### src/rtl/elevator_display_ctrl_pkg.sv
// elevator_display_ctrl_pkg: shared symbol codes, status encodings and the
// animation state type used by the display sequencer and the SSD decoder.
//   Contents: CODE_* symbol codes, MOTION_*/DOOR_* input encodings, anim_e,
//   and small helpers that map status to symbol codes.
package elevator_display_ctrl_pkg;

    localparam logic [3:0] CODE_OPEN   = 4'd0;
    localparam logic [3:0] CODE_UP_PTR = 4'd5;
    localparam logic [3:0] CODE_DASH   = 4'd6;
    localparam logic [3:0] CODE_DN_PTR = 4'd7;
    localparam logic [3:0] CODE_BAR_HI = 4'd10;
    localparam logic [3:0] CODE_BAR_LO = 4'd11;
    localparam logic [3:0] CODE_CLOSE  = 4'd12;
    localparam logic [3:0] CODE_BLANK  = 4'd15;

    localparam logic [1:0] MOTION_IDLE = 2'b00;
    localparam logic [1:0] MOTION_UP   = 2'b01;
    localparam logic [1:0] MOTION_DOWN = 2'b10;

    localparam logic [1:0] DOOR_CLOSED  = 2'b00;
    localparam logic [1:0] DOOR_OPEN    = 2'b01;
    localparam logic [1:0] DOOR_OPENING = 2'b10;
    localparam logic [1:0] DOOR_CLOSING = 2'b11;

    typedef enum logic [1:0] {
        ANIM_LOW  = 2'd0,
        ANIM_MID  = 2'd1,
        ANIM_HIGH = 2'd2
    } anim_e;

    // The reserved motion code 11 behaves exactly like idle everywhere.
    function automatic logic [1:0] motion_norm(input logic [1:0] m);
        return (m == 2'b11) ? MOTION_IDLE : m;
    endfunction

    function automatic logic [3:0] door_code(input logic [1:0] door, input logic blink);
        case (door)
            DOOR_CLOSED:  return CODE_CLOSE;
            DOOR_OPEN:    return CODE_OPEN;
            DOOR_OPENING: return blink ? CODE_BLANK : CODE_OPEN;
            DOOR_CLOSING: return blink ? CODE_BLANK : CODE_CLOSE;
            default:      return CODE_BLANK;
        endcase
    endfunction

    function automatic logic [3:0] bar_code(input anim_e s);
        return (s == ANIM_LOW) ? CODE_BAR_LO : (s == ANIM_HIGH) ? CODE_BAR_HI : CODE_DASH;
    endfunction

    function automatic logic [3:0] ptr_code(input logic [1:0] m);
        return (m == MOTION_UP) ? CODE_UP_PTR : (m == MOTION_DOWN) ? CODE_DN_PTR : CODE_DASH;
    endfunction

    function automatic logic [3:0] floor_code(input logic [2:0] f);
        return (f >= 3'd1 && f <= 3'd4) ? {1'b0, f} : CODE_BLANK;
    endfunction

    function automatic anim_e anim_step(input anim_e s, input logic [1:0] m);
        if (m == MOTION_UP)
            return (s == ANIM_LOW) ? ANIM_MID : (s == ANIM_MID) ? ANIM_HIGH : ANIM_LOW;
        if (m == MOTION_DOWN)
            return (s == ANIM_HIGH) ? ANIM_MID : (s == ANIM_MID) ? ANIM_LOW : ANIM_HIGH;
        return ANIM_MID;
    endfunction

endpackage

### src/rtl/elevator_display_ctrl_if.sv
// elevator_display_ctrl_if: elevator status in, multiplexed display out.
//   floor[2:0], motion[1:0], door_state[1:0] : status from the elevator FSM
//   digit_code[3:0], an[3:0]                  : symbol code and active-low digit enables
//   master = elevator/decoder side, slave = display sequencer.
interface elevator_display_ctrl_if;
    logic [2:0] floor;
    logic [1:0] motion;
    logic [1:0] door_state;
    logic [3:0] digit_code;
    logic [3:0] an;
    modport master (output floor, motion, door_state, input digit_code, an);
    modport slave (input floor, motion, door_state, output digit_code, an);
endinterface

### src/rtl/elevator_display_ctrl_tick_gen.sv
// elevator_display_ctrl_tick_gen: one-cycle pulse every N clocks.
//   clk, rst_n : clock, asynchronous active-low reset
//   clr_i      : restart the count at 0 on the next edge
//   tick_o     : high during the last cycle of each N-cycle period
module elevator_display_ctrl_tick_gen #(
    parameter int N = 4
) (
    input  logic clk,
    input  logic rst_n,
    input  logic clr_i,
    output logic tick_o
);
    localparam int W = $clog2(N);
    logic [W-1:0] cnt_q, cnt_d;
    assign tick_o = (cnt_q == W'(N - 1));
    always_comb cnt_d = (clr_i || tick_o) ? '0 : cnt_q + 1'b1;
    always_ff @(posedge clk or negedge rst_n) begin
        if (!rst_n) cnt_q <= '0;
        else        cnt_q <= cnt_d;
    end
endmodule

### src/rtl/elevator_display_ctrl.sv
// elevator_display_ctrl: sequences floor, direction, motion bar and door glyph
// onto a 4-digit multiplexed seven-segment display.
//   clk, rst_n : clock, asynchronous active-low reset
//   bus        : slave side of elevator_display_ctrl_if (status in, code/an out)
//   Slots: 0 door glyph (live), 1 motion bar, 2 direction pointer, 3 floor.
module elevator_display_ctrl
    import elevator_display_ctrl_pkg::*;
#(
    parameter int SCAN_TICKS = 100000,
    parameter int ANIM_TICKS = 25000000
) (
    input  logic                    clk,
    input  logic                    rst_n,
    elevator_display_ctrl_if.slave  bus
);
    logic       scan_tick, anim_tick, load, step;
    logic [1:0] mot;
    logic [1:0] slot_q, slot_d;
    logic [3:0] an_q, an_d, code_q, code_d;
    logic       blink_q, blink_d;
    logic [1:0] mot_prev_q, mot_prev_d;
    logic [2:0] snap_floor_q, snap_floor_d;
    logic [1:0] snap_motion_q, snap_motion_d;
    anim_e      anim_q, anim_d;

    elevator_display_ctrl_tick_gen #(.N(SCAN_TICKS)) u_scan (
        .clk(clk), .rst_n(rst_n), .clr_i(1'b0), .tick_o(scan_tick)
    );

    // A direction load restarts the animation period so the loaded state is held a full step.
    elevator_display_ctrl_tick_gen #(.N(ANIM_TICKS)) u_anim (
        .clk(clk), .rst_n(rst_n), .clr_i(load), .tick_o(anim_tick)
    );

    always_comb begin
        mot        = motion_norm(bus.motion);
        load       = (mot != mot_prev_q) && (mot != MOTION_IDLE);
        step       = anim_tick && !load;
        mot_prev_d = mot;
        anim_d     = anim_q;
        if (mot == MOTION_IDLE) anim_d = ANIM_MID;
        else if (load)          anim_d = (mot == MOTION_UP) ? ANIM_LOW : ANIM_HIGH;
        else if (step)          anim_d = anim_step(anim_q, mot);
        // Steady door states pin the phase so the next blink starts visible.
        blink_d = !bus.door_state[1] ? 1'b0 : (step ? ~blink_q : blink_q);
    end

    always_comb begin
        slot_d        = scan_tick ? slot_q + 2'd1 : slot_q;
        an_d          = an_q;
        code_d        = code_q;
        snap_floor_d  = snap_floor_q;
        snap_motion_d = snap_motion_q;
        if (scan_tick) begin
            an_d   = ~(4'b0001 << slot_d);
            code_d = (slot_d == 2'd0) ? door_code(bus.door_state, blink_q) :
                     (slot_d == 2'd1) ? bar_code(anim_q) :
                     (slot_d == 2'd2) ? ptr_code(snap_motion_q) : floor_code(snap_floor_q);
            if (slot_d == 2'd0) begin
                snap_floor_d  = bus.floor;
                snap_motion_d = mot;
            end
        end
    end

    always_ff @(posedge clk or negedge rst_n) begin
        if (!rst_n) begin
            slot_q        <= 2'd3;
            an_q          <= 4'b1111;
            code_q        <= CODE_BLANK;
            blink_q       <= 1'b0;
            mot_prev_q    <= MOTION_IDLE;
            snap_floor_q  <= 3'd0;
            snap_motion_q <= MOTION_IDLE;
            anim_q        <= ANIM_MID;
        end else begin
            slot_q        <= slot_d;
            an_q          <= an_d;
            code_q        <= code_d;
            blink_q       <= blink_d;
            mot_prev_q    <= mot_prev_d;
            snap_floor_q  <= snap_floor_d;
            snap_motion_q <= snap_motion_d;
            anim_q        <= anim_d;
        end
    end

    assign bus.an         = an_q;
    assign bus.digit_code = code_q;
endmodule
### src/flat_wrapper.sv
// flat-port wrapper written by rule: the top's interface ports become plain ports
module elevator_display_ctrl_flat import elevator_display_ctrl_pkg::*;
#(
    parameter int SCAN_TICKS = 100000,
    parameter int ANIM_TICKS = 25000000
)
  (clk, rst_n, bus_floor, bus_motion, bus_door_state, bus_digit_code, bus_an);
  elevator_display_ctrl_if bus_i ();
  input  logic clk;
  input  logic rst_n;
  input wire logic [$bits(bus_i.floor)-1:0] bus_floor;
  input wire logic [$bits(bus_i.motion)-1:0] bus_motion;
  input wire logic [$bits(bus_i.door_state)-1:0] bus_door_state;
  output wire logic [$bits(bus_i.digit_code)-1:0] bus_digit_code;
  output wire logic [$bits(bus_i.an)-1:0] bus_an;
  assign bus_i.floor = bus_floor;
  assign bus_i.motion = bus_motion;
  assign bus_i.door_state = bus_door_state;
  assign bus_digit_code = bus_i.digit_code;
  assign bus_an = bus_i.an;
  elevator_display_ctrl #(.SCAN_TICKS(SCAN_TICKS), .ANIM_TICKS(ANIM_TICKS)) u_core (.clk(clk), .rst_n(rst_n), .bus(bus_i));
endmodule
### config.mk
export PLATFORM = asap7
export DESIGN_NAME = elevator_display_ctrl_flat
export DESIGN_NICKNAME = d
export VERILOG_FILES = /design/src/rtl/elevator_display_ctrl_pkg.sv /design/src/rtl/elevator_display_ctrl_if.sv /design/src/rtl/elevator_display_ctrl_tick_gen.sv /design/src/rtl/elevator_display_ctrl.sv /design/src/flat_wrapper.sv
export SDC_FILE = /design/constraint.sdc
export NUM_CORES = 1
export LEC_CHECK = 0
export ABC_CLOCK_PERIOD_IN_PS = 520
export BUFFER_PORTS_ARGS = -buffer_cell BUFx4_ASAP7_75t_R
export CORE_UTILIZATION = 55
export CORNER = WC
export DETAILED_ROUTE_END_ITERATION = 10
export PLACE_DENSITY = 0.8
export SLEW_MARGIN = 25
export SYNTH_ARGS = -nofsm -noshare
export SYNTH_HDL_FRONTEND = slang
export SYNTH_SLANG_ARGS = --single-unit
export TNS_END_PERCENT = 20
### constraint.sdc
# times in ps, capacitances in fF
create_clock -name clk -period 520 [get_ports clk]
set_clock_uncertainty 5 [all_clocks]
set_input_delay 52 -clock clk [delete_from_list [all_inputs] [get_ports clk]]
set_output_delay 52 -clock clk [all_outputs]
set_load 5 [all_outputs]
**Word-level counts from Yosys, hierarchy flattened**

Cells that the tools add are included.

- Register bits: 62
- Input port bits: 9
- Output and inout port bits: 8
- Word-level logic and storage cells: 84

- Add/subtract/negate cells: 3
- $lt $le $gt $ge: 2
- Equal/unequal tests: 16
- Shifts and indexed selects: 1
- Multiplexer cells: 38
- Bitwise gates (word level): 2
- Reduce and logical (&&, ||, !) cells: 12

Operator list:

| kind | number |
|---|---|
| two-way mux 4 bit | 8 |
| two-way mux 2 bit | 15 |
| adder 25 x 1 -> 25 bit (second input constant) | 1 |
| == test 25 bit (second input constant) | 1 |
| two-way mux 25 bit | 1 |
| adder 17 x 1 -> 17 bit (second input constant) | 1 |
| == test 17 bit (second input constant) | 1 |
| two-way mux 17 bit | 1 |
| case mux 4 bit (4 select lines) | 1 |
| == test 2 bit (second input constant) | 7 |
| two-way mux 1 bit | 12 |
| == test 2 x 1 -> 1 bit (second input constant) | 5 |
| logical NOT 2 bit | 4 |
| NOT 4 bit | 1 |
| << shifter 1 x 2 -> 4 bit (first input constant) | 1 |
| >= comparator 3 x 1 -> 1 bit (second input constant) | 1 |
| less-or-equal comparator 3 bit (second input constant) | 1 |
| logical AND 1 bit | 3 |
| nonzero test 3 bit | 1 |
| adder 2 x 1 -> 2 bit (second input constant) | 1 |
| inequality test 2 x 1 -> 1 bit (second input constant) | 1 |
| inequality test 2 bit | 1 |
| AND reduction 2 bit | 1 |
| nonzero test 2 bit | 1 |
| other kinds (3) | 3 |

**Longest topological paths before layout**

Gate-level depths: netlist of run 1.

- Depth after elaboration: 18
- Depth in mapped cells: 6
- Mapped depth without buffers: 5

**Cells and area by module**

A second synthesis of run 1 with hierarchy kept.

- Cells, all modules: 344
- Area, all modules: 51.147 um^2

By module, submodules not included:

| module | times used | cells each | area each (um^2) |
|---|---|---|---|
| elevator_display_ctrl_tick_gen at u_core.u_anim | 1 | 129 | 20.179 |
| elevator_display_ctrl | 1 | 126 | 17.379 |
| elevator_display_ctrl_tick_gen at u_core.u_scan | 1 | 89 | 13.589 |

**Worst setup path before layout of run 1**

Ideal clock, no wire load.

- Kind: register -> register
- Start point: register u_core.u_anim.cnt_q[1]
- End point: register u_core.u_anim.cnt_q[21]
- Setup time: 33.9 ps
- Data arrival time: 471.2 ps
- Data required time: 481.1 ps
- Path slack: 9.8 ps
- Cell stages (with the launch flop): 7
- Period minus slack after synthesis: 510.2 ps
- Cell sequence: DFFASRHQNx1 > OR5x1 > OR5x1 > BUFx3 > OR3x1 > XOR2x2 > AND2x2

- Word-level cells in the longest chain between the ends: 3
- Elaborated cells on any way between the ends: 4
- Classes of those cells: add/sub (1); eq/ne (1); mux (1); reduce/logical (1)

Ends and longest elaborated chain:

| element | line | RTL |
|---|---|---|
| from (decl) | elevator_display_ctrl_tick_gen.sv:14 | `logic [W-1:0] cnt_q, cnt_d;` |
| from (signal assigned) | elevator_display_ctrl_tick_gen.sv:19 | `else cnt_q <= cnt_d;` |
| parallel branches: the longest is 2 deep, another holds adder 25 x 1 -> 25 bit | -- |  |
| two-way mux 25 bit * | elevator_display_ctrl_tick_gen.sv:16 | `always_comb cnt_d = (clr_i \|\| tick_o) ? '0 : cnt_q + 1'b1;` |
| named net u_core.u_anim.cnt_d[21] | elevator_display_ctrl_tick_gen.sv:14 |  |

Mark *: on every way through the listed nets, which the timed path passes.
A chain may end at the register's enable or synchronous reset.

**Final worst setup path of run 1**

- Start point: register u_core.u_scan.cnt_q[3]
- End point: register u_core.snap_floor_q[1]

- Word-level cells in the longest chain between the ends: 4

Ends and longest elaborated chain:

| element | line | RTL |
|---|---|---|
| from (decl) | elevator_display_ctrl_tick_gen.sv:14 |  |
| from (signal assigned) | elevator_display_ctrl_tick_gen.sv:19 |  |
| == test 17 bit * | elevator_display_ctrl_tick_gen.sv:15 | `assign tick_o = (cnt_q == W'(N - 1));` |
| two-way mux 2 bit | elevator_display_ctrl.sv:49 | `slot_d = scan_tick ? slot_q + 2'd1 : slot_q;` |
| logical NOT 2 bit | elevator_display_ctrl.sv:59 | `if (slot_d == 2'd0) begin` |
| AND reduction 2 bit (no source line) * | -- |  |
| to (signal assigned) | elevator_display_ctrl.sv:82 | `snap_floor_q <= snap_floor_d;` |
| to (decl) | elevator_display_ctrl.sv:22 | `logic [2:0] snap_floor_q, snap_floor_d;` |

Every way passes the cells marked *; elsewhere a longest branch is shown, timed or not.

==> impl_metrics.py, run 1 <==
metrics = {
    "cells_and_area": {
        "final_cell_mix": "DFFASRHQNx1 (62), TIEHIx1 (62), BUFx2 (43)",
        "final_layout_size_suffix_gt1_frac": 0.306,
        "finalNetCount": 442,
        "antenna_cells_inserted": 0,
        "syn_to_final_growth_pct": 21.1,
    },
    "critical_path": {
        "reg2reg_slack_ps": 21,
        "required_ps": 583,
        "slowest_delay_ps": 108,
        "endpoint": "u_core.snap_floor_q[1]",
        "r2r_cells": 6,
        "worstPathMaxFanout": 11,
        "r2r-end": "u_core.snap_floor_q[1]",
        "critPathKind": "flop to flop",
        "cp_slowest_cell": "DFFASRHQNx1",
        "r2r-start": "u_core.u_scan.cnt_q[3]",
        "cp-start-kind": "flop",
        "crit_start": "u_core.u_scan.cnt_q[3]",
        "cp_data_arrival_time_ps": 562,
        "crit_path_end_kind": "flop",
        "crit_chain": "OR5x2 -> OR3x1 -> OR5x1 -> BUFx2 -> NAND2x1 -> OA21x2",
    },
    "floorplan": {
        "start_util": 0.561,
        "std_cell_rows": 34,
        "die_w_um": 11.3,
        "chipHeight_um": 11.3,
        "core_um2": 85.3,
        "io_pins": 17,
        "die_area_um2": 128,
    },
    "timing": {
        "relSlewSlack": 0.618,
        "worstMarginPinSlew_ps": 122,
        "period_minus_slack_ps": 499,
        "layout_setup_ws_ps": 21.0,
        "rsz0062_at_grt": "no",
        "finalHoldViolCount": 0,
        "tns_ps": 0,
        "max_freq_ghz": 2.00,
        "finalSetupViolations": 0,
        "final.period_utilization": 0.960,
        "drv_slew": 0,
    },
    "synth": {
        "ys_ff_latch": 62,
        "yosysWarnings": 1,
        "syn_area_per_cell_um2": 0.150,
        "yosysUniqueCellTypes": 32,
        "syn_inst": 319,
        "netlist_area_um2": 47.9,
        "yosysSeqAreaShare": 0.491,
    },
    "detailed_routing": {
        "wl_um": 760,
        "wire_per_inst_um": 1.50,
        "first_pass_iters": 4,
        "vias_per_cell": 6.44,
        "dr_total_vias": 3261,
        "drt_iter0_markers": 87,
        "drtAntennaViolNets": 0,
        "drc": 0,
    },
    "pwr": {
        "p_leak_nw": 621,
        "pwr-share-clk": 0.441,
        "powerDensity_nw_per_um2": 2860,
        "switching_share": 0.313,
        "total_power_mw": 0.166,
        "p_int_mw": 0.113,
        "vdd_ir_drop_max_uv": 1050,
        "p_sw_mw": 0.0520,
        "combPwrFrac": 0.137,
        "pwr-share-seq": 0.423,
    },
    "clock_tree": {
        "cts.sinks": 62,
        "htreeDepth": 3,
        "root_buffer": "BUFx2",
        "insertion_delay_ps": 95,
        "tritoncts": "built",
        "path_clk_slew_ps": 46,
        "cts_max_path_buffers": 2,
        "numCtsBuffers": 9,
    },
    "place": {
        "dp_slack_ps": 27.2,
        "portBuffers": 16,
        "dpl.hpwl_um": 554,
        "place_congestion": 0.586,
    },
    "global_route": {
        "grt_pass1_wl_mm": 1.29,
        "use_m2": 0.173,
        "grt_start_max_net_pins": 63,
        "grt_use_m4": 0.0199,
        "grt_remaining_overflow": 0,
        "grt_use_m3": 0.164,
        "gr-max-usage-layer": "M2",
        "track_usage": 0.0786,
        "grt_pass1_vias": 2959,
    },
    "run_status": {
        "outcome": "finished clean",
    },
    "run": {
        "cap_viol_max_count": 0,
    },
    "worst_hold_path": {
        "min-delay-path-class": "input port to flop",
    },
}
-- metal layers --
metal  wire length, um  share of wire
M3                 395           0.52
M7                   0              0
M6                   0              0
M5                  19          0.025
M2                 278           0.37
M4                  66          0.087
-- final cells by class --
type	count	area (um2)
Sequential cell	62	23.5
Tie cell	62	2.71
Tap cell	68	1.98
Fill cell	455	27.3
Clock buffer	14	1.39
Clock inverter	2	0.146
Multi-Input combinational cell	211	22.1
Timing Repair Buffer	51	4.61
Inverter	36	1.57
-- cell usage after synthesis --
master | n | area [um2]
DFFASRHQNx1 | 62 | 23.5
INVx1 | 36 | 1.57
NAND2x1 | 34 | 2.97
OR3x1 | 29 | 2.54
AND3x1 | 28 | 2.45
AND2x2 | 15 | 1.31
OR4x1 | 14 | 1.43
OAI21x1 | 12 | 1.40
OA21x2 | 11 | 1.12
OR2x2 | 11 | 0.962
XOR2x2 | 11 | 1.76
XNOR2x2 | 9 | 1.44
BUFx2 | 8 | 0.583
OR5x1 | 8 | 0.933
AO21x1 | 5 | 0.437
AOI211x1 | 3 | 0.525
AOI21x1 | 3 | 0.350
NOR2x1 | 3 | 0.262
AO211x2 | 2 | 0.467
OA211x2 | 2 | 0.233
OR4x2 | 2 | 0.233
AND4x1 | 1 | 0.102
AND5x1 | 1 | 0.117
AO21x2 | 1 | 0.102
AO221x1 | 1 | 0.146
AO32x1 | 1 | 0.117
AOI22x1 | 1 | 0.146
BUFx3 | 1 | 0.0875
OA221x2 | 1 | 0.233
OA33x2 | 1 | 0.146
OR5x2 | 1 | 0.131
TIEHIx1 | 1 | 0.0437
-- stage by stage --
stage | cell area, um2 | utilization | hold WS (ps) | std cells
floorplan | 50.5 | - | 4.16 | 380
global placement | 55.3 | 0.649 | 96.0 | 480
detailed placement | 55.3 | 0.649 | 98.2 | 480
CTS | 57.2 | 0.671 | 0.267 | 501
global route | 58.0 | 0.680 | 1.90 | 506
finish | 58.0 | 0.680 | 8.70 | 506
-- worst min path at each step --
stage,from,end,slack (ps),depth (start not counted)
floorplan,rst_n,u_core.anim_q[0],4,0
global placement,u_core.u_anim.cnt_q[4],u_core.u_anim.cnt_q[4],96,2
detailed placement,u_core.bus.digit_code[1],u_core.bus.digit_code[1],98,2
CTS,bus_motion[0],u_core.mot_prev_q[0],0.3,2
global route,bus_door_state[0],u_core.bus.digit_code[2],2,3
finish,bus_door_state[0],u_core.bus.digit_code[2],9,3
-- worst max-delay path, delay by kind of cell, from the launching register on --
family	cells	cell delay (ps)
AND/OR/NAND/NOR	4	263
flip-flops	1	108
buffers and inverters	1	60
AO/OA/AOI/OAI	1	36
-- sequential cells by signal (all words and copies together), names as in the netlist --
name	flops
u_core.anim_q	2
u_core.blink_q	1
u_core.bus.an	4
u_core.bus.digit_code	4
u_core.mot_prev_q	2
u_core.slot_q	2
u_core.snap_floor_q	3
u_core.snap_motion_q	2
u_core.u_anim.cnt_q	25
u_core.u_scan.cnt_q	17
-- what timing repair did --
action | CTS | global route
endpoints found under the hold margin | 19 | 19
hold buffers | 5 | 3
gates resized for setup | 0 | 0
setup endpoints to repair | 0 | 0
setup buffers | 0 | 0
-- power by group through the flow --
stage	Combinational (mW)	Sequential [mW]	Clock [mW]
after floorplan	0.0129	0.0732	0
after global placement	0.0204	0.0724	0
after detailed placement	0.0206	0.0724	0
after CTS	0.0212	0.0702	0.0740
after global routing	0.0239	0.0704	0.0781
final	0.0227	0.0702	0.0732
-- cells by family (layout without fill, tap and decap cells) --
kind of cell / count (synthesis) / in the layout / synth area share
AO/OA/AOI/OAI: 44 / 44 / 0.113
XOR/XNOR: 20 / 20 / 0.0670
other: 1 / 62 / 0.000914
flip-flops: 62 / 62 / 0.491
buffers and inverters: 45 / 103 / 0.0469
AND/OR/NAND/NOR: 147 / 147 / 0.281
No activity file was read; power rests on OpenSTA's default activity.
==> run 2, diff against run 1 <==
--- a/config.mk
+++ b/config.mk
@@ -9,6 +9,7 @@
 export BUFFER_PORTS_ARGS = -buffer_cell BUFx4_ASAP7_75t_R
 export CORE_UTILIZATION = 55
 export CORNER = WC
+export CTS_BUF_LIST = BUFx16f_ASAP7_75t_R
 export DETAILED_ROUTE_END_ITERATION = 10
 export PLACE_DENSITY = 0.8
 export SLEW_MARGIN = 25
==> impl_metrics.py, run 2 (same netlist as run 1, synthesis figures left out) <==
metrics = {
    "detailed_routing": {
        "wire_per_inst_um": 1.56,
        "first_pass_iters": 3,
        "vias_per_cell": 6.52,
        "drtAntennaViolNets": 0,
        "wl_um": 779,
        "drt_iter0_markers": 119,
        "dr_total_vias": 3254,
        "drc": 0,
    },
    "floorplan": {
        "die_area_um2": 128,
        "chipHeight_um": 11.3,
        "io_pins": 17,
        "std_cell_rows": 34,
        "core_um2": 85.3,
        "start_util": 0.561,
        "die_w_um": 11.3,
    },
    "cells_and_area": {
        "finalNetCount": 435,
        "fin_util": 0.696,
        "final_cell_mix": "DFFASRHQNx1 (62), TIEHIx1 (62), INVx1 (38)",
        "regMostFlops": "u_core.u_anim.cnt_q",
        "fillers": 451,
        "antenna_cells_inserted": 0,
        "largest_reg_flops": 25,
        "final_layout_size_suffix_gt1_frac": 0.290,
        "syn_to_final_growth_pct": 23.9,
        "fin_cells": 499,
        "top_regs": "u_core.u_anim.cnt_q x25, u_core.u_scan.cnt_q x17",
        "stdcell_area_um2": 59.3,
    },
    "worst_hold_path": {
        "min-delay-path-class": "input port to async pin",
    },
    "pwr": {
        "p_leak_nw": 661,
        "p_int_mw": 0.174,
        "switching_share": 0.263,
        "powerDensity_nw_per_um2": 4000,
        "pwr-share-seq": 0.301,
        "combPwrFrac": 0.094,
        "pwr-share-clk": 0.606,
        "vdd_ir_drop_max_uv": 2600,
        "p_sw_mw": 0.0624,
    },
    "clock_tree": {
        "htreeDepth": 3,
        "tritoncts": "built",
        "cts_max_path_buffers": 2,
        "path_clk_slew_ps": 15,
        "cts.sinks": 62,
        "insertion_delay_ps": 64,
        "numCtsBuffers": 9,
        "root_buffer": "BUFx16f",
    },
    "critical_path": {
        "slowest_delay_ps": 99,
        "crit_path_end_kind": "flop",
        "crit_chain": "OR5x2 -> OR3x1 -> OR5x1 -> BUFx2 -> NAND2x1 -> OA21x2",
        "cp_slowest_cell": "OR5x2",
        "required_ps": 546,
        "critPathKind": "flop to flop",
        "worstPathMaxFanout": 11,
        "cp-start-kind": "flop",
        "cp_data_arrival_time_ps": 526,
    },
    "place": {
        "place_inst": 480,
        "place_congestion": 0.586,
        "portBuffers": 16,
        "dpl.hpwl_um": 554,
        "dpl_cell_area_um2": 55.3,
    },
    "timing": {
        "finalHoldViolCount": 0,
        "relSlewSlack": 0.617,
        "max_freq_ghz": 2.00,
        "period_minus_slack_ps": 500,
        "tns_ps": 0,
        "worstMarginPinSlew_ps": 123,
        "drv_slew": 0,
        "finalSetupViolations": 0,
        "final.period_utilization": 0.962,
        "rsz0062_at_grt": "no",
    },
    "global_route": {
        "track_usage": 0.0808,
        "grt_pass1_vias": 2944,
        "grt_remaining_overflow": 0,
        "grt_pass1_wl_mm": 1.31,
        "grt_start_max_net_pins": 63,
    },
    "run_status": {
        "outcome": "finished clean",
    },
    "run": {
        "cap_viol_max_count": 0,
    },
}
==> run 2: cell types whose count changed in the layout (fill, tap and decap cells not counted) <==
cell and change:
INVx2 +3, BUFx12 -1, BUFx2 -18, INVx1 +2, BUFx10 -2, BUFx16f +10
BUFx8 -1
==> run 2: path summary, 6_finish.rpt <==
path	slack [ps]	startpoint	cells after the start	end
min in group clk	30	bus_floor[2]	2	u_core.snap_floor_q[2]
setup / recovery	20	u_core.u_scan.cnt_q[3]	6	u_core.snap_floor_q[1]
hold reg to reg	98	u_core.bus.digit_code[1]	2	u_core.bus.digit_code[1]
hold / removal	9	rst_n	2	u_core.bus.an[0]
max in group asynchronous	412	rst_n	3	u_core.bus.digit_code[0]
setup reg to reg	20	u_core.u_scan.cnt_q[3]	6	u_core.snap_floor_q[1]
==> run 2: worst max-delay path, delay by kind of cell, from the launching register on <==
family	cells	cell delay, ps
flip-flops	1	98
buffers and inverters	1	59
AO/OA/AOI/OAI	1	36
AND/OR/NAND/NOR	4	265
==> run 2: area by class of cell <==
cell class | count | area [um2] | area share
Multi-Input combinational cell | 211 | 22.1 | 0.372
Clock inverter | 7 | 0.408 | 0.00688
Inverter | 36 | 1.57 | 0.0265
Clock buffer | 9 | 2.89 | 0.0487
Timing Repair Buffer | 44 | 4.18 | 0.0705
Sequential cell | 62 | 23.5 | 0.396
Tap cell | 68 | 1.98 | 0.0334
Tie cell | 62 | 2.71 | 0.0457
==> run 2: stage by stage <==
stage | total power [mW] | worst slack (ps) | hold slack (ps)
after floorplan | 0.0861 | 9.81 | 4.16
after global placement | 0.0928 | 33.9 | 96.0
after detailed placement | 0.0931 | 27.2 | 98.2
after CTS | 0.237 | 21.0 | 30.4
after global routing | 0.245 | 8.28 | 8.42
final | 0.237 | 19.9 | 8.92
==> run 2: power groups by stage <==
| stage | Combinational (mW) | Sequential, mW | Clock [mW] |
|---|---|---|---|
| 2_1_floorplan | 0.0129 | 0.0732 | 0 |
| 3_3_place_gp | 0.0204 | 0.0724 | 0 |
| 3_5_place_dp | 0.0206 | 0.0724 | 0 |
| 4_1_cts | 0.0207 | 0.0713 | 0.145 |
| 5_1_grt | 0.0234 | 0.0715 | 0.150 |
| 6_report | 0.0222 | 0.0713 | 0.144 |
==> run 2: routing by layer <==
metal  wire length, um  share of wire  up-vias  track usage
M6                   0              0        0            0
M3                 400           0.51      165        0.163
M2                 284           0.36     1817        0.182
M1                   -              -     1248            -
M7                   0              0        -            0
M5                  24          0.031        0       0.0326
M4                  70          0.090       24       0.0199
==> run 2: repair_timing <==
action                    CTS  global route
gates resized for setup     0             0
hold buffers                0             1
hold endpoints to repair    0             5
setup buffers               0             0
==> run 3, diff against run 2 <==
--- a/config.mk
+++ b/config.mk
@@ -7,13 +7,15 @@
 export LEC_CHECK = 0
 export ABC_CLOCK_PERIOD_IN_PS = 520
 export BUFFER_PORTS_ARGS = -buffer_cell BUFx4_ASAP7_75t_R
-export CORE_UTILIZATION = 55
+export CORE_UTILIZATION = 56
 export CORNER = WC
 export CTS_BUF_LIST = BUFx16f_ASAP7_75t_R
 export DETAILED_ROUTE_END_ITERATION = 10
-export PLACE_DENSITY = 0.8
+export PLACE_DENSITY = 0.81
 export SLEW_MARGIN = 25
 export SYNTH_ARGS = -nofsm -noshare
 export SYNTH_HDL_FRONTEND = slang
+export SYNTH_HIERARCHICAL = 1
+export SYNTH_MINIMUM_KEEP_SIZE = 0
 export SYNTH_SLANG_ARGS = --single-unit
 export TNS_END_PERCENT = 20
==> impl_metrics.py, run 3 <==
metrics = {
    "pwr": {
        "p_int_mw": 0.173,
        "pwr-share-clk": 0.610,
        "pwr-share-seq": 0.295,
        "combPwrFrac": 0.095,
        "vdd_ir_drop_max_uv": 2230,
        "switching_share": 0.269,
        "p_sw_mw": 0.0639,
        "p_leak_nw": 707,
        "powerDensity_nw_per_um2": 3860,
    },
    "timing": {
        "worstMarginPinSlew_ps": 162,
        "rsz0062_at_grt": "yes",
        "period_minus_slack_ps": 518,
        "drv_slew": 0,
        "tns_ps": 0,
        "finalSetupViolations": 0,
        "final.period_utilization": 0.995,
        "max_freq_ghz": 1.93,
        "finalHoldViolCount": 0,
        "hold_ws_ps": 10.9,
        "layout_setup_ws_ps": 2.43,
        "relSlewSlack": 0.495,
    },
    "floorplan": {
        "start_util": 0.569,
        "die_w_um": 11.6,
        "io_pins": 17,
        "std_cell_rows": 35,
        "core_um2": 89.8,
        "die_area_um2": 134,
        "chipHeight_um": 11.6,
    },
    "detailed_routing": {
        "drtAntennaViolNets": 0,
        "wl_m3_um": 461,
        "dr_wl_m4_um": 62,
        "vias_per_cell": 6.77,
        "first_pass_iters": 3,
        "drc": 0,
        "wl_um": 854,
        "m2_length_um": 309,
        "wire_per_inst_um": 1.63,
        "dr_total_vias": 3539,
        "drt_iter0_markers": 92,
    },
    "synth": {
        "synthTopCellsByCount": "DFFASRHQNx1 (62), INVx1 (33), OR3x1 (28), AND3x1 (26), OAI21x1 (20)",
        "synth_largest_area_cell": "DFFASRHQNx1",
        "synthFlopType": "DFFASRHQNx1",
        "syn_inst": 344,
        "yosysTopAreaCellShare": 0.460,
        "yosysSeqAreaShare": 0.460,
        "synth_most_common_cell": "DFFASRHQNx1",
        "async_flop_share": 1.00,
        "yosysUniqueCellTypes": 41,
        "syn_area_per_cell_um2": 0.149,
        "ys_ff_latch": 62,
        "netlist_area_um2": 51.1,
        "synth.area.top_cells": "DFFASRHQNx1 (46%), OR3x1 (4.8%), OAI21x1 (4.6%)",
        "yosysWarnings": 35,
    },
    "clock_tree": {
        "cts.sinks": 62,
        "cts_max_path_buffers": 2,
        "htreeDepth": 3,
        "path_clk_slew_ps": 14,
        "root_buffer": "BUFx16f",
        "insertion_delay_ps": 64,
        "tritoncts": "built",
        "numCtsBuffers": 9,
    },
    "critical_path": {
        "crit_top_cell": "OR3x1",
        "reg2reg_slack_ps": 2,
        "cp-start-kind": "flop",
        "r2r-start": "u_core/u_scan/cnt_q[1]",
        "crit_chain": "OR5x2 -> OR3x1 -> NOR2x1 -> INVx3 -> OR3x1 -> BUFx6f -> AO21x1 -> AO221x1 -> OA211x2",
        "cp_data_arrival_time_ps": 564,
        "cp_slowest_cell": "OR5x2",
        "r2r-end": "u_core/bus.digit_code[0]",
        "critPathKind": "flop to flop",
        "required_ps": 566,
        "crit_path_end_kind": "flop",
        "endpoint": "u_core/bus.digit_code[0]",
        "slowest_delay_ps": 90,
        "crit_start": "u_core/u_scan/cnt_q[1]",
        "worstPathMaxFanout": 4,
        "r2r_cells": 9,
    },
    "place": {
        "place_inst": 498,
        "portBuffers": 16,
        "place_congestion": 0.530,
        "dpl.hpwl_um": 607,
        "dp_slack_ps": 3.83,
    },
    "global_route": {
        "grt_start_max_net_pins": 63,
        "grt_pass1_wl_mm": 1.42,
        "track_usage": 0.0784,
        "grt_remaining_overflow": 0,
        "grt_pass1_vias": 3216,
    },
    "cells_and_area": {
        "regMostFlops": "u_core/u_anim/cnt_q",
        "fin_cells": 523,
        "antenna_cells_inserted": 0,
        "finalNetCount": 457,
        "final_cell_mix": "DFFASRHQNx1 (62), TIEHIx1 (62), BUFx2 (38)",
        "top_regs": "u_core/u_anim/cnt_q x25, u_core/u_scan/cnt_q x17",
        "final_layout_size_suffix_gt1_frac": 0.316,
        "fin_util": 0.686,
        "largest_reg_flops": 25,
        "syn_to_final_growth_pct": 20.4,
    },
    "run_status": {
        "outcome": "finished clean",
    },
    "run": {
        "cap_viol_max_count": 0,
    },
    "worst_hold_path": {
        "min-delay-path-class": "input port to async pin",
    },
}
run 3: kinds of logic (layout without fill, tap and decap cells):
group,Yosys count,count (layout),share of synthesized area
buffers and inverters,60,110,0.0864
AOI/OAI and AO/OA,68,68,0.158
xor gates and xnor gates,11,11,0.0345
DFF,62,62,0.460
adders and majority gates,2,2,0.00513
and+or+nand+nor,137,137,0.253
other,4,63,0.00342
run 3: metal layers:
metal  vias to the layer above  track usage  share of wire
M2                        1978        0.179           0.36
M3                         194        0.164           0.54
M5                           0       0.0265          0.025
M7                           -            0              0
M1                        1344            -              -
M4                          23       0.0143          0.073
M6                           0            0              0
run 3: power groups by stage:
| stage | sequential (mW) | clock, mW | combinational [mW] |
|---|---|---|---|
| 5_1_grt | 0.0702 | 0.150 | 0.0238 |
| 3_3_place_gp | 0.0711 | 0 | 0.0206 |
| 4_1_cts | 0.0701 | 0.146 | 0.0209 |
| 2_1_floorplan | 0.0724 | 0 | 0.0135 |
| 3_5_place_dp | 0.0711 | 0 | 0.0208 |
| 6_report | 0.0701 | 0.145 | 0.0226 |
run 3: metrics by stage:
stage	power, mW	instance area [um2]
after floorplan	0.0858	53.7
after global placement	0.0916	57.1
after detailed placement	0.0919	57.1
after CTS	0.237	60.4
after global routing	0.244	61.6
final	0.238	61.6
run 3: worst max-delay path: cells and delay by family (launching register included):
family                 cells  cell delay, ps
buffers and inverters      2              51
AO/OA/AOI/OAI              3             130
flip-flops                 1              89
AND/OR/NAND/NOR            4             229
run 3: timing repair:
| item | CTS | global route |
|---|---|---|
| endpoints found under the hold margin | 0 | 7 |
| hold buffers | 0 | 1 |
| setup buffers | 0 | 6 |
| setup endpoints to repair | 0 | 7 |
| gates resized for setup | 0 | 2 |
run 3: area by class of cell:
type / count / area, um2
Tie cell: 63 / 2.76
Clock buffer: 9 / 2.89
Multi-Input combinational cell: 218 / 23.1
Tap cell: 70 / 2.04
Fill cell: 446 / 28.2
Sequential cell: 62 / 23.5
Clock inverter: 7 / 0.423
Timing Repair Buffer: 59 / 5.37
Inverter: 35 / 1.57
run 3: worst min-delay path by stage:
stage / startpoint / end / slack, ps
2_1_floorplan: rst_n / u_core/anim_q[0] / 4
3_3_place_gp: u_core/bus.an[1] / u_core/bus.an[1] / 80
3_5_place_dp: u_core/bus.an[0] / u_core/bus.an[0] / 81
4_1_cts: bus_floor[2] / u_core/snap_floor_q[2] / 27
5_1_grt: rst_n / u_core/u_scan/cnt_q[11] / 10
6_report: rst_n / u_core/u_scan/cnt_q[12] / 11
